File: src/rtl/sr_reg_bank_pkg.sv
// sr_pkg: shared encodings for the sr_reg_bank storage-cell library.
`default_nettype none

package sr_pkg;

  // Global mode encodings, applied to every channel in a given cycle
  localparam logic [1:0] MODE_SR = 2'b00;
  localparam logic [1:0] MODE_JK = 2'b01;
  localparam logic [1:0] MODE_D  = 2'b10;
  localparam logic [1:0] MODE_T  = 2'b11;

  // Resolution of s=r=1 in SR mode
  localparam int POL_HOLD = 0;
  localparam int POL_SET  = 1;
  localparam int POL_RST  = 2;
  localparam int POL_TOG  = 3;

  localparam int INV_CNT_W = 16;

endpackage : sr_pkg

`default_nettype wire

File: src/rtl/sr_reg_bank_cell.sv
// +------------------------------------------------------------------+
// | sr_cell: one storage channel (q plus sticky err) of sr_reg_bank  |
// | Rev 1.0                                                          |
// +------------------------------------------------------------------+
`default_nettype none

module sr_cell
  import sr_pkg::*;
#(
  parameter logic RST_BIT   = 1'b0,
  parameter int   SR_POLICY = POL_HOLD
) (
  input  logic       clk,
  input  logic       rst_n,
  input  logic       en,
  input  logic [1:0] mode,
  input  logic       s,
  input  logic       r,
  input  logic       err_clr,
  output logic       q,
  output logic       err,
  output logic       err_next,
  output logic       invalid
);

  logic q_next;

  always_comb begin
    q_next  = q;
    invalid = 1'b0;
    if (en) begin
      case (mode)
        MODE_SR: begin
          case ({s, r})
            2'b01:   q_next = 1'b0;
            2'b10:   q_next = 1'b1;
            2'b11: begin
              invalid = 1'b1;
              case (SR_POLICY)
                POL_SET: q_next = 1'b1;
                POL_RST: q_next = 1'b0;
                POL_TOG: q_next = ~q;
                default: q_next = q;
              endcase
            end
            default: q_next = q;
          endcase
        end
        MODE_JK: begin
          case ({s, r})
            2'b01:   q_next = 1'b0;
            2'b10:   q_next = 1'b1;
            2'b11:   q_next = ~q;
            default: q_next = q;
          endcase
        end
        MODE_D:  q_next = s;
        default: q_next = q ^ s;
      endcase
    end
  end

  // A new invalid on the same edge as a clear keeps the flag set
  assign err_next = (err & ~err_clr) | invalid;

  always_ff @(posedge clk or negedge rst_n) begin
    if (!rst_n) begin
      q   <= RST_BIT;
      err <= 1'b0;
    end else begin
      q   <= q_next;
      err <= err_next;
    end
  end

endmodule : sr_cell

`default_nettype wire

File: src/rtl/sr_reg_bank.sv
// +------------------------------------------------------------------+
// | sr_reg_bank: WIDTH-channel SR/JK/D/T register bank, sticky errs. |
// | Optional macro SR_INVALID_CNT_EN adds inv_cnt.   Rev 1.0         |
// +------------------------------------------------------------------+
`default_nettype none

module sr_reg_bank
  import sr_pkg::*;
#(
  parameter int               WIDTH     = 8,
  parameter logic [WIDTH-1:0] RST_VAL   = {WIDTH{1'b0}},
  parameter int               SR_POLICY = POL_HOLD
) (
  input  logic                 clk,
  input  logic                 rst_n,
  input  logic                 en,
  input  logic [1:0]           mode,
  input  logic [WIDTH-1:0]     s,
  input  logic [WIDTH-1:0]     r,
  input  logic [WIDTH-1:0]     err_clr,
  output logic [WIDTH-1:0]     q,
  output logic [WIDTH-1:0]     qn,
  output logic [WIDTH-1:0]     err,
`ifdef SR_INVALID_CNT_EN
  output logic [INV_CNT_W-1:0] inv_cnt,
`endif
  output logic                 any_err
);

  logic [WIDTH-1:0] err_next;
  logic [WIDTH-1:0] invalid;

  if (SR_POLICY < POL_HOLD || SR_POLICY > POL_TOG) begin : g_bad_policy
    $error("sr_reg_bank: SR_POLICY must be 0..3");
  end

  for (genvar i = 0; i < WIDTH; i++) begin : g_cell
    sr_cell #(
      .RST_BIT   (RST_VAL[i]),
      .SR_POLICY (SR_POLICY)
    ) u_cell (
      .clk      (clk),
      .rst_n    (rst_n),
      .en       (en),
      .mode     (mode),
      .s        (s[i]),
      .r        (r[i]),
      .err_clr  (err_clr[i]),
      .q        (q[i]),
      .err      (err[i]),
      .err_next (err_next[i]),
      .invalid  (invalid[i])
    );
  end

  assign qn = ~q;

  // Registered from the err next-state so it tracks err on the same edge
  always_ff @(posedge clk or negedge rst_n) begin
    if (!rst_n) begin
      any_err <= 1'b0;
    end else begin
      any_err <= |err_next;
    end
  end

`ifdef SR_INVALID_CNT_EN
  logic any_inv;
  logic clr_all;

  assign any_inv = |invalid;
  assign clr_all = &err_clr;

  always_ff @(posedge clk or negedge rst_n) begin
    if (!rst_n) begin
      inv_cnt <= '0;
    end else if (any_inv) begin
      if (clr_all) begin
        inv_cnt <= INV_CNT_W'(1);
      end else if (inv_cnt != {INV_CNT_W{1'b1}}) begin
        inv_cnt <= inv_cnt + INV_CNT_W'(1);
      end
    end else if (clr_all) begin
      inv_cnt <= '0;
    end
  end
`endif

endmodule : sr_reg_bank

`default_nettype wire
File: config.mk
export PLATFORM = ihp-sg13g2
export DESIGN_NAME = sr_reg_bank
export DESIGN_NICKNAME = d
export VERILOG_FILES = /design/src/rtl/sr_reg_bank_pkg.sv /design/src/rtl/sr_reg_bank_cell.sv /design/src/rtl/sr_reg_bank.sv
export SDC_FILE = /design/constraint.sdc
export NUM_CORES = 1
export LEC_CHECK = 0
export BUFFER_PORTS_ARGS = -buffer_cell sg13g2_buf_2
export CELL_PAD_IN_SITES_DETAIL_PLACEMENT = 1
export CELL_PAD_IN_SITES_GLOBAL_PLACEMENT = 1
export CORE_MARGIN = 25
export CORE_UTILIZATION = 39
export CTS_BUF_LIST = sg13g2_buf_16
export DETAILED_ROUTE_END_ITERATION = 7
export PLACE_DENSITY = 0.85
export SYNTH_ARGS = -nofsm -noshare
export SYNTH_HDL_FRONTEND = slang
export SYNTH_SLANG_ARGS = --single-unit
File: constraint.sdc
create_clock -name clk -period 1.55 [get_ports clk]
set_clock_uncertainty 0.1 [all_clocks]
set_input_delay 0.31 -clock clk [delete_from_list [all_inputs] [get_ports clk]]
set_output_delay 0.31 -clock clk [all_outputs]
set_load 0.02 [all_outputs]
---- Yosys cells after proc, flatten, opt, wreduce, memory -nomap -nowiden ----
Cells that the tools add are included.
cells by class
  add/subtract/negate cells ............... 0
  multiply operators ...................... 0
  div/mod/pow operators ................... 0
  magnitude comparators ................... 0
  equality and inequality tests ........... 42
  shifts and indexed selects .............. 0
  multiplexer cells ....................... 48
  bitwise gates (word level) .............. 41
  reduce and logical (&&, ||, !) cells .... 10
operators with widths
  cell                                                                     count
  1-bit case mux with 3 select lines                                       16
  2-bit == test, second input constant                                     17
  4-bit by 1-bit inequality test with 1-bit output, second input constant  8
  1-bit 2-to-1 mux                                                         24
  3-bit by 1-bit inequality test with 1-bit output, second input constant  8
  3-bit AND reduction                                                      8
  2-bit by 1-bit == test with 1-bit output, second input constant          9
  1-bit NOT                                                                16
  1-bit case mux with 2 select lines                                       8
  1-bit AND                                                                8
  8-bit NOT                                                                1
  1-bit bitwise OR                                                         8
  8-bit OR reduction                                                       1
  1-bit XOR                                                                8
  2-bit zero test                                                          1
storage, ports and cells
  register bits ........................... 17
  latch bits .............................. 0
  memory bits (writable) .................. 0
  bits in read-only memories .............. 0
  input bits .............................. 29
  output and inout port bits .............. 25
  logic and storage cells ................. 158
  memories kept ........................... 0

---- Logic depth before layout (Yosys ltp) ----
Gate-level depths: netlist (run 1).
  depth in word-level cells ............... 6
  gate-level depth with buffers ........... 6

---- Hierarchy ----
From an unflattened synthesis (run 1), not the netlist that was laid out.
second synthesis, totals
  cells, all modules ...................... 140
  area total of the unflattened synthesis .. 1957.7 µm²
by module, submodules not included
  module       instances  cells each  area each (µm²)  seq. area each (µm²)
  sr_cell      8          16          226.8            98.0
  sr_reg_bank  1          12          143.3            49.0

---- Least setup slack after synthesis (run 1) ----
Ideal clock, no wire load.
  path kind ............................... input to register
  start ................................... input port en
  end ..................................... register any_err
  library setup time ...................... 128 ps
  data arrival time ....................... 684 ps
  path slack .............................. 638 ps
  cell stages on the path ................. 4
  cell sequence ........................... buf_8 nor2b_2 nand2_2 o21ai_1
between the ends
  cells in the longest elaborated chain, start to end .. 3
  elaborated cells on any way between the ends .. 17
  those cells by class .................... mux (8); bitwise (8); reduce/logical (1)
ends and longest elaborated chain
  what                    line                    text
  from (decl)             sr_reg_bank.sv:16       input logic en,
  1-bit 2-to-1 mux        sr_reg_bank_cell.sv:31  if (en) begin
  1-bit bitwise OR        sr_reg_bank_cell.sv:64  assign err_next = (err & ~err_clr) | invalid;
  8-bit OR reduction (*)  sr_reg_bank.sv:63       any_err <= |err_next;
  to (signal assigned)    sr_reg_bank.sv:63
  to (decl)               sr_reg_bank.sv:27       output logic any_err
Mark *: on every way between the ends. The rest lies on a longest branch, timed or not.
A chain may end at the register's enable or synchronous reset.

---- Final worst setup path (run 1) ----
  start ................................... input port en
  end ..................................... register g_cell[4].u_cell.q
between the ends
  cells in the longest elaborated chain, start to end .. 1
ends and longest elaborated chain
  what                                  line                    text
  3-bit AND reduction (no source line)  n/a
  to (signal assigned)                  sr_reg_bank_cell.sv:71  q <= q_next;
  to (decl)                             sr_reg_bank_cell.sv:20  output logic q,
No other way between the ends.

==> flow_metrics.env, run 1 <==
export IMPL_drc=0
export IMPL_synth_compound_area_share_pct=20.4
export IMPL_reg2reg_depth=4
export IMPL_vias_per_cell=5.76
export IMPL_clockBufferDepth=2
export IMPL_cts_sinks=17
export IMPL_synth_top_cell_area_share_pct=38.4
export IMPL_grt_overflow=0
export IMPL_cts_tree="built"
export IMPL_cts_resized_gates=0
export IMPL_min_path_type="flip-flop to flip-flop"
export IMPL_clock_latency_ns=0.13
export IMPL_path_delay_family="buffers and inverters"
export IMPL_area_delta_synth_final_pct=27.1
export IMPL_setup_violations_final=0
export IMPL_post_route_period_util_pct=75.1
export IMPL_start_util_pct=40.8
export IMPL_yosys_area_top_type="dfrbpq_1"
export IMPL_synthTopCellsByArea="dfrbpq_1, o21ai_1, nand2_1, nand2b_1, buf_1"
export IMPL_rsz0062_at_grt="false"
export IMPL_postCtsSetupBuffers=0
export IMPL_fin_tns_setup_ns=0
export IMPL_slowest_delay_ns=0.18
export IMPL_hold_violations=0
export IMPL_worstPathMaxFanout=7
export IMPL_grt_usage_pct=5.16
export IMPL_die_area_mm2=0.0155
export IMPL_leakagePower_nw=152
export IMPL_grt_metal3_usage_pct=8.48
export IMPL_detail_route_iter0_violations=50
export IMPL_yosysWarnings=1
export IMPL_num_vias=1227
export IMPL_cap_viol_max_count=0
export IMPL_cts_htree_levels=2
export IMPL_p_per_area_mw_per_mm2=595
export IMPL_ys_seq_area_share_pct=38.4
export IMPL_vdd_ir_drop_max_mv=3.41
export IMPL_crit_buf_inv=3
export IMPL_firstDrtPassIters=4
export IMPL_wirelength_um=5890
export IMPL_detail_route_wl_per_cell_um=27.7
export IMPL_path_cells="buf_2 > buf_1 > buf_1 > nand2_1 > o21ai_1 > a22oi_1 > nand2_1"
export IMPL_grt_pass1_wl_um=8890
export IMPL_synthesis_nets=192
export IMPL_slowest_stage="buf_1"
export IMPL_place_congestion=0.535
export IMPL_status="completed"
export IMPL_fmax_ghz=0.859
export IMPL_metal2_usage_pct=12.6
export IMPL_rrSetupSlack_ns=0.75
export IMPL_antennaDiodeCount=0
export IMPL_fin_hold_ws_ns=0.209
export IMPL_use_metal4_pct=0
export IMPL_slew_headroom_pct=89.9
export IMPL_cts_made_buffers=5
export IMPL_synth_seq_cells=17
export IMPL_rr_startpoint="g_cell[3].u_cell.q$_DFFE_PN0P_"
export IMPL_ys_types=20
export IMPL_cts_root_buf="buf_16"
export IMPL_synthMuxAreaShare_pct=0.838
export IMPL_num_rows=19
export IMPL_grt_pass1_vias=1320
export IMPL_cts_hold_buf=0
export IMPL_antenna_left=0
export IMPL_critPathKind="primary input to flip-flop"
export IMPL_io_buffers=53
export IMPL_synth_xor_area_share_pct=0
export IMPL_drv_fanout=0
export IMPL_slew_violations=0
export IMPL_ios=54
export IMPL_final_nets=241
export IMPL_antenna_found_initial=0
export IMPL_r2r_end="g_cell[3].u_cell.q$_DFFE_PN0P_"
export IMPL_cp_required_ns=1.46
export IMPL_end_kind="flip-flop"
export IMPL_syn_area_mm2=0.00217
export IMPL_dp_hpwl_um=4880
export IMPL_worstHoldEndpoint="g_cell[3].u_cell.err$_DFF_PN0_"
export IMPL_layout_setup_ws_ns=0.386
export IMPL_synth_comb_area_leader="simple AND/OR/NAND/NOR gates"
export IMPL_fin_crit_ns=1.16
export IMPL_synthCells=163
export IMPL_clkSlewWorstSetupHoldPaths_ns=0.02
export IMPL_grt_start_max_net_pins=9
export IMPL_startpoint="en"
export IMPL_globalRoute_busiestLayer="Metal2"
export IMPL_fp_dieH_um=125
export IMPL_pre_cts_ws_ns=0.289
export IMPL_syn_area_per_cell_um2=13.3
export IMPL_die_w_um=125
export IMPL_drive_above_1_share_pct=28.2
export IMPL_arrival_ns=1.08
export IMPL_core_area_mm2=0.00531
export IMPL_min_from="g_cell[3].u_cell.err$_DFF_PN0_"
export IMPL_critPathLaunchType="primary input"
export IMPL_tightest_slew_ns=0.253
export IMPL_hold_depth=2
export IMPL_synthSimpleGateAreaFrac_pct=27.1
export IMPL_tap_cells=0
[cells by family after synthesis]
kind of cell,after synthesis
buffers and inverters,34
muxes,1
and+or+nand+nor,67
AOI/OAI and AO/OA,44
DFF,17
[Yosys cell counts (all sizes together)]
| cell | n |
|---|---|
| o21ai | 27 |
| mux2 | 1 |
| nand2 | 33 |
| a21o | 8 |
| nand3b | 8 |
| dfrbpq | 17 |
| nor2b | 7 |
| nor4 | 1 |
| inv | 11 |
| a22oi | 8 |
| nand2b | 15 |
| nor2 | 1 |
| nand4 | 2 |
| a21oi | 1 |
| buf | 23 |
[flip-flops by register name, indices dropped and copies added, names as in the netlist]
name / cells
any_err: 1
g_cell.u_cell.q: 8
g_cell.u_cell.err: 8
[final cells by class]
class                   instances  area (um2)
multi-input cells             112        1050
clock inverters                 3        16.3
repair buffers                 65         568
flip-flops and latches         17         833
inverters                      11        59.9
clock buffers                   5         227
fillers                       402        2560
[report_power, final]
group | switching (W) | internal [W] | total (W)
clock network | 0.000162 | 0.000475 | 0.000637
registers | 0.0000396 | 0.000658 | 0.000698
logic | 0.000172 | 0.000132 | 0.000303
total | 0.000373 | 0.00126 | 0.00164
[metrics by stage]
stage | std cells | total power (W) | area (um2) | utilization, %
2_1_floorplan | 163 | 0.000885 | 2170 | -
3_3_place_gp | 205 | 0.000991 | 2510 | 47.3
3_5_place_dp | 205 | 0.00101 | 2510 | 47.3
4_1_cts | 213 | 0.00165 | 2750 | 51.8
5_1_grt | 213 | 0.00170 | 2750 | 51.8
6_report | 213 | 0.00164 | 2750 | 51.8
[worst min-delay path, cell delays in order (launching register included)]
cell,delay [ns]
dfrbpq_1,0.17
nand2b_1,0.06
o21ai_1,0.05
[placed cells by master (no fill, tap or decap)]
cell type / instances
a21o_1: 8
a21oi_1: 1
a22oi_1: 8
buf_1: 12
buf_16: 5
buf_2: 53
dfrbpq_1: 17
inv_1: 14
mux2_1: 1
nand2_1: 32
nand2_2: 1
nand2b_1: 15
nand3b_1: 8
nand4_1: 2
nor2_1: 1
nor2b_1: 6
nor2b_2: 1
nor4_1: 1
o21ai_1: 27
[metal layers]
metal   share of wire [%]  wire, um
Metal2                 52      3090
Metal3                 46      2700
Metal4                1.8       104
Metal5                  0         0
[worst max path at each step]
stage / slack, ns / to / depth (start not counted)
after floorplan: 0.64 / any_err$_DFF_PN0_ / 4
after global placement: 0.38 / g_cell[4].u_cell.q$_DFFE_PN0P_ / 7
after detailed placement: 0.29 / g_cell[4].u_cell.q$_DFFE_PN0P_ / 7
after CTS: 0.41 / g_cell[4].u_cell.q$_DFFE_PN0P_ / 7
after global routing: 0.31 / g_cell[3].u_cell.q$_DFFE_PN0P_ / 7
final: 0.39 / g_cell[4].u_cell.q$_DFFE_PN0P_ / 7
(Power assumes the default switching activity.)
==> run 2, diff against run 1 <==
CORE_UTILIZATION = 37   (was 39)
PLACE_DENSITY = 0.81   (was 0.85)
clock period = 1.1 ns   (was 1.55 ns; I/O delays follow)
==> run 2 against run 1 <==
Global-route usage decreased by 0.084 points. Sequential cell count stayed put. Die area is 3.2% higher. Clock power rose by 41%. Critical path type unchanged. Critical endpoint is now g_cell[6].u_cell.q$_DFFE_PN0P_.
==> flow_metrics.env, run 2 (synthesis results as in run 1) <==
export IMPL_status="completed"
export IMPL_setup_violations_final=0
export IMPL_hold_violations=0
export IMPL_grt_start_max_net_pins=9
export IMPL_end_kind="flip-flop"
export IMPL_final_cell_mix="buf_2, nand2_1, o21ai_1, dfrbpq_1, nand2b_1"
export IMPL_cts_root_buf="buf_16"
export IMPL_rr_startpoint="g_cell[2].u_cell.q$_DFFE_PN0P_"
export IMPL_cts_hold_buf=0
export IMPL_slew_headroom_pct=92.7
export IMPL_clockBufferDepth=2
export IMPL_tightest_slew_ns=0.184
export IMPL_postCtsSetupBuffers=0
export IMPL_switching_power_w=0.000532
export IMPL_die_w_um=127
export IMPL_cp_required_ns=1.01
export IMPL_reg2reg_depth=4
export IMPL_p_sw_share_pct=23.0
export IMPL_fp_dieH_um=127
export IMPL_p_total_w=0.00232
export IMPL_seqPwrFrac_pct=42.5
export IMPL_fin_tns_setup_ns=0
export IMPL_grt_usage_pct=5.07
export IMPL_vias_per_cell=5.64
export IMPL_critPathKind="primary input to flip-flop"
export IMPL_ios=54
export IMPL_rrSetupSlack_ns=0.32
export IMPL_final_common_cell="buf_2"
export IMPL_path_cells="buf_2 > buf_1 > nand2_1 > o21ai_1 > a21o_1"
export IMPL_num_vias=1207
export IMPL_io_buffers=53
export IMPL_tap_cells=0
export IMPL_arrival_ns=0.82
export IMPL_vdd_ir_drop_max_mv=4.72
export IMPL_antennaDiodeCount=0
export IMPL_start_util_pct=39.8
export IMPL_cap_viol_max_count=0
export IMPL_grt_pass1_wl_um=8700
export IMPL_fin_crit_ns=0.911
export IMPL_clock_latency_ns=0.13
export IMPL_num_rows=19
export IMPL_endpoint="g_cell[6].u_cell.q$_DFFE_PN0P_"
export IMPL_cts_resized_gates=0
export IMPL_fmax_ghz=1.10
export IMPL_drive_above_1_share_pct=30.4
export IMPL_r2r_end="g_cell[2].u_cell.q$_DFFE_PN0P_"
export IMPL_detail_route_iter0_violations=64
export IMPL_core_area_mm2=0.00545
export IMPL_area_delta_synth_final_pct=28.3
export IMPL_slowest_stage="buf_1"
export IMPL_post_route_period_util_pct=82.8
export IMPL_rsz0062_at_grt="false"
export IMPL_min_path_type="primary input to flip-flop"
export IMPL_grt_pass1_vias=1272
export IMPL_startpoint="en"
export IMPL_drv_fanout=0
export IMPL_cts_htree_levels=2
export IMPL_worstPathMaxFanout=8
export IMPL_cts_tree="built"
export IMPL_pre_cts_ws_ns=0.0549
export IMPL_leakagePower_nw=161
export IMPL_reg_top3="g_cell.u_cell.err: 8 flops, g_cell.u_cell.q: 8 flops, any_err: 1 flops"
export IMPL_antenna_left=0
export IMPL_layout_setup_ws_ns=0.189
export IMPL_drc=0
export IMPL_grt_overflow=0
export IMPL_dp_hpwl_um=5010
export IMPL_metal4_wirelength_um=50
export IMPL_dr_wl_metal3_um=2760
export IMPL_firstDrtPassIters=4
export IMPL_wl_metal2_um=3140
export IMPL_critPathLaunchType="primary input"
export IMPL_clkSlewWorstSetupHoldPaths_ns=0.02
export IMPL_p_int_w=0.00179
export IMPL_slowest_delay_ns=0.17
export IMPL_die_area_mm2=0.0160
export IMPL_wirelength_um=5950
export IMPL_cts_sinks=17
export IMPL_detail_route_wl_per_cell_um=27.8
export IMPL_combinationalPowerShare_pct=18.8
export IMPL_antenna_found_initial=0
export IMPL_slew_violations=0
export IMPL_place_congestion=0.542
export IMPL_final_nets=242
export IMPL_power_frac_clock_pct=38.7
export IMPL_cts_made_buffers=5
export IMPL_p_per_area_mw_per_mm2=834
[run 2: changes by cell type in the layout (fill, tap and decap cells not counted)]
cell | previous run | this run
buf_1 | 12 | 8
buf_2 | 53 | 56
buf_4 | 0 | 2
[run 2: how the worst min path moves through the flow]
| stage | startpoint | end | slack [ns] | depth (start not counted) |
|---|---|---|---|---|
| after floorplan | g_cell[6].u_cell.err$_DFF_PN0_ | g_cell[6].u_cell.err$_DFF_PN0_ | 0.18 | 2 |
| after global placement | g_cell[3].u_cell.err$_DFF_PN0_ | g_cell[3].u_cell.err$_DFF_PN0_ | 0.20 | 2 |
| after detailed placement | g_cell[3].u_cell.err$_DFF_PN0_ | g_cell[3].u_cell.err$_DFF_PN0_ | 0.20 | 2 |
| after CTS | s[7] | g_cell[7].u_cell.q$_DFFE_PN0P_ | 0.18 | 3 |
| after global routing | s[7] | g_cell[7].u_cell.q$_DFFE_PN0P_ | 0.19 | 3 |
| final | err_clr[3] | g_cell[3].u_cell.err$_DFF_PN0_ | 0.19 | 3 |
[run 2: layout make-up]
| cell class | count | area (um2) |
|---|---|---|
| fillers | 419 | 2670 |
| multi-input cells | 112 | 1050 |
| flip-flops and latches | 17 | 833 |
| repair buffers | 66 | 595 |
| clock buffers | 5 | 227 |
| inverters | 11 | 59.9 |
| clock inverters | 3 | 16.3 |
[run 2: critical path, delay by kind of cell]
family	cells	cell delay, ns
simple gates	1	0.10
compound gates	2	0.24
buf+inv	2	0.26
[run 2: layer usage]
metal,vias to the layer above,global-route usage (%),part of all wire (%)
Metal3,13,8.06,46
Metal2,550,12.6,53
Metal5,-,0,0
Metal4,0,0.146,0.84
Metal1,644,-,-
[run 2: power by group through the flow]
stage          Combinational (W)  Clock [W]  Sequential [W]
2_1_floorplan           0.000273          0        0.000974
3_3_place_gp            0.000418          0        0.000982
3_5_place_dp            0.000440          0        0.000989
4_1_cts                 0.000441   0.000915        0.000985
5_1_grt                 0.000473   0.000941        0.000996
6_report                0.000436   0.000898        0.000984
[run 2: stage by stage]
stage | utilization [%] | hold WS, ns | instance area, um2 | std cells
floorplan | - | 0.176 | 2170 | 163
global placement | 46.6 | 0.196 | 2540 | 206
detailed placement | 46.6 | 0.196 | 2540 | 206
CTS | 51.0 | 0.184 | 2780 | 214
global route | 51.0 | 0.190 | 2780 | 214
finish | 51.0 | 0.192 | 2780 | 214
==> run 3, diff against run 2 <==
clock period = 0.9 ns   (was 1.1 ns; I/O delays follow)
==> run 3 against run 2 <==
Non-clock buffer count is 3 higher. Final area increased by 2.4%. Hold slack worse by 0.037 ns. Final cell count grew 1.4%. Critical path depth up 1. Largest power group unchanged.
==> flow_metrics.env, run 3 (synthesis results as in run 1) <==
export IMPL_status="completed"
export IMPL_die_area_mm2=0.0160
export IMPL_worstHoldEndpoint="g_cell[4].u_cell.err$_DFF_PN0_"
export IMPL_metal4_wirelength_um=69
export IMPL_num_rows=19
export IMPL_min_path_type="primary input to flip-flop"
export IMPL_grt_start_max_net_pins=9
export IMPL_numPlacedInstances=209
export IMPL_hold_violations=0
export IMPL_layout_setup_ws_ns=0.0754
export IMPL_grt_pass1_vias=1304
export IMPL_path_cells="buf_2 > buf_1 > nand2b_1 > a21o_1 > a22oi_1 > nand2_1"
export IMPL_vdd_ir_drop_max_mv=9.23
export IMPL_p_int_w=0.00219
export IMPL_reg_top3="g_cell.u_cell.err: 8 flops, g_cell.u_cell.q: 8 flops, any_err: 1 flops"
export IMPL_final_common_cell="buf_2"
export IMPL_die_w_um=127
export IMPL_slowest_stage="a21o_1"
export IMPL_p_per_area_mw_per_mm2=996
export IMPL_worstPathMaxFanout=6
export IMPL_switching_power_w=0.000642
export IMPL_io_buffers=53
export IMPL_place_congestion=0.535
export IMPL_rsz0062_at_grt="false"
export IMPL_final_nets=245
export IMPL_drv_fanout=0
export IMPL_fillers=406
export IMPL_fmax_ghz=1.21
export IMPL_drive_above_1_share_pct=31.8
export IMPL_ios=54
export IMPL_combinationalPowerShare_pct=19.1
export IMPL_arrival_ns=0.74
export IMPL_rr_startpoint="g_cell[2].u_cell.q$_DFFE_PN0P_"
export IMPL_core_area_mm2=0.00545
export IMPL_clock_latency_ns=0.13
export IMPL_seqPwrFrac_pct=42.4
export IMPL_reg2reg_depth=4
export IMPL_area_delta_synth_final_pct=31.4
export IMPL_fin_area_mm2=0.00285
export IMPL_cts_tree="built"
export IMPL_antenna_found_initial=0
export IMPL_r2r_end="g_cell[2].u_cell.q$_DFFE_PN0P_"
export IMPL_fp_dieH_um=127
export IMPL_cts_root_buf="buf_16"
export IMPL_slew_headroom_pct=94.5
export IMPL_postCtsSetupBuffers=0
export IMPL_cts_made_buffers=5
export IMPL_leakagePower_nw=161
export IMPL_post_route_period_util_pct=91.6
export IMPL_antennaDiodeCount=0
export IMPL_p_sw_share_pct=22.6
export IMPL_min_from="err_clr[4]"
export IMPL_firstDrtPassIters=4
export IMPL_cts_hold_buf=0
export IMPL_detail_route_wl_per_cell_um=27.0
export IMPL_wirelength_um=5860
export IMPL_cts_resized_gates=0
export IMPL_cp_required_ns=0.81
export IMPL_detail_route_iter0_violations=58
export IMPL_place_area_mm2=0.00260
export IMPL_power_frac_clock_pct=38.6
export IMPL_setup_violations_final=0
export IMPL_slew_violations=0
export IMPL_antenna_left=0
export IMPL_grt_pass1_wl_um=8780
export IMPL_wl_metal2_um=3020
export IMPL_pre_cts_ws_ns=-0.0683
export IMPL_p_total_w=0.00284
export IMPL_rrSetupSlack_ns=0.13
export IMPL_final_cell_mix="buf_2, nand2_1, o21ai_1, dfrbpq_1, nand2b_1"
export IMPL_dp_hpwl_um=4960
export IMPL_fin_crit_ns=0.825
export IMPL_startpoint="mode[1]"
export IMPL_clockBufferDepth=2
export IMPL_cap_viol_max_count=0
export IMPL_hold_depth=3
export IMPL_critPathKind="primary input to flip-flop"
export IMPL_start_util_pct=39.8
export IMPL_fin_cells=217
export IMPL_num_vias=1224
export IMPL_vias_per_cell=5.64
export IMPL_grt_overflow=0
export IMPL_tightest_slew_ns=0.139
export IMPL_clkSlewWorstSetupHoldPaths_ns=0.02
export IMPL_drc=0
export IMPL_cts_sinks=17
export IMPL_grt_usage_pct=4.92
export IMPL_end_kind="flip-flop"
export IMPL_tap_cells=0
export IMPL_slowest_delay_ns=0.12
export IMPL_dr_wl_metal3_um=2770
export IMPL_critPathLaunchType="primary input"
export IMPL_cts_htree_levels=2
run 3: power groups by stage:
stage | clock (W) | sequential, W | combinational (W)
6_report | 0.00109 | 0.00120 | 0.000540
5_1_grt | 0.00115 | 0.00121 | 0.000592
4_1_cts | 0.00111 | 0.00120 | 0.000547
3_5_place_dp | 0 | 0.00121 | 0.000545
3_3_place_gp | 0 | 0.00120 | 0.000526
2_1_floorplan | 0 | 0.00119 | 0.000334
run 3: metrics by stage:
step	hold slack (ns)	TNS [ns]	util (%)
global placement	0.197	-0.0804	47.8
finish	0.154	0	52.3
floorplan	0.176	0	-
CTS	0.149	0	52.3
detailed placement	0.199	-0.419	47.8
global route	0.154	0	52.3
run 3: routing by layer:
metal	vias up	share of wire, %	global-route usage [%]
Metal1	649	-	-
Metal2	563	51	11.7
Metal3	12	47	8.30
Metal4	0	1.2	0
Metal5	-	0	0
run 3: critical path, delay by kind of cell:
| kind | cells | cell delay, ns |
|---|---|---|
| AOI/OAI and AO/OA | 2 | 0.20 |
| buffers and inverters | 2 | 0.20 |
| and+or+nand+nor | 2 | 0.15 |
run 3: worst max-delay path by stage:
stage,slack [ns],end,cells past startpoint
3_3_place_gp,-0.02,g_cell[1].u_cell.q$_DFFE_PN0P_,6
2_1_floorplan,0.12,any_err$_DFF_PN0_,4
4_1_cts,0.08,g_cell[2].u_cell.q$_DFFE_PN0P_,6
6_report,0.08,g_cell[2].u_cell.q$_DFFE_PN0P_,6
5_1_grt,0.02,g_cell[3].u_cell.q$_DFFE_PN0P_,6
3_5_place_dp,-0.07,g_cell[2].u_cell.q$_DFFE_PN0P_,6
run 3: area by class of cell:
type	instances	area, um2	share of cell area, %
Multi-Input combinational cell	112	1050	36.8
Sequential cell	17	833	29.3
Clock buffer	5	227	7.97
Clock inverter	3	16.3	0.574
Timing Repair Buffer	69	662	23.3
Inverter	11	59.9	2.10
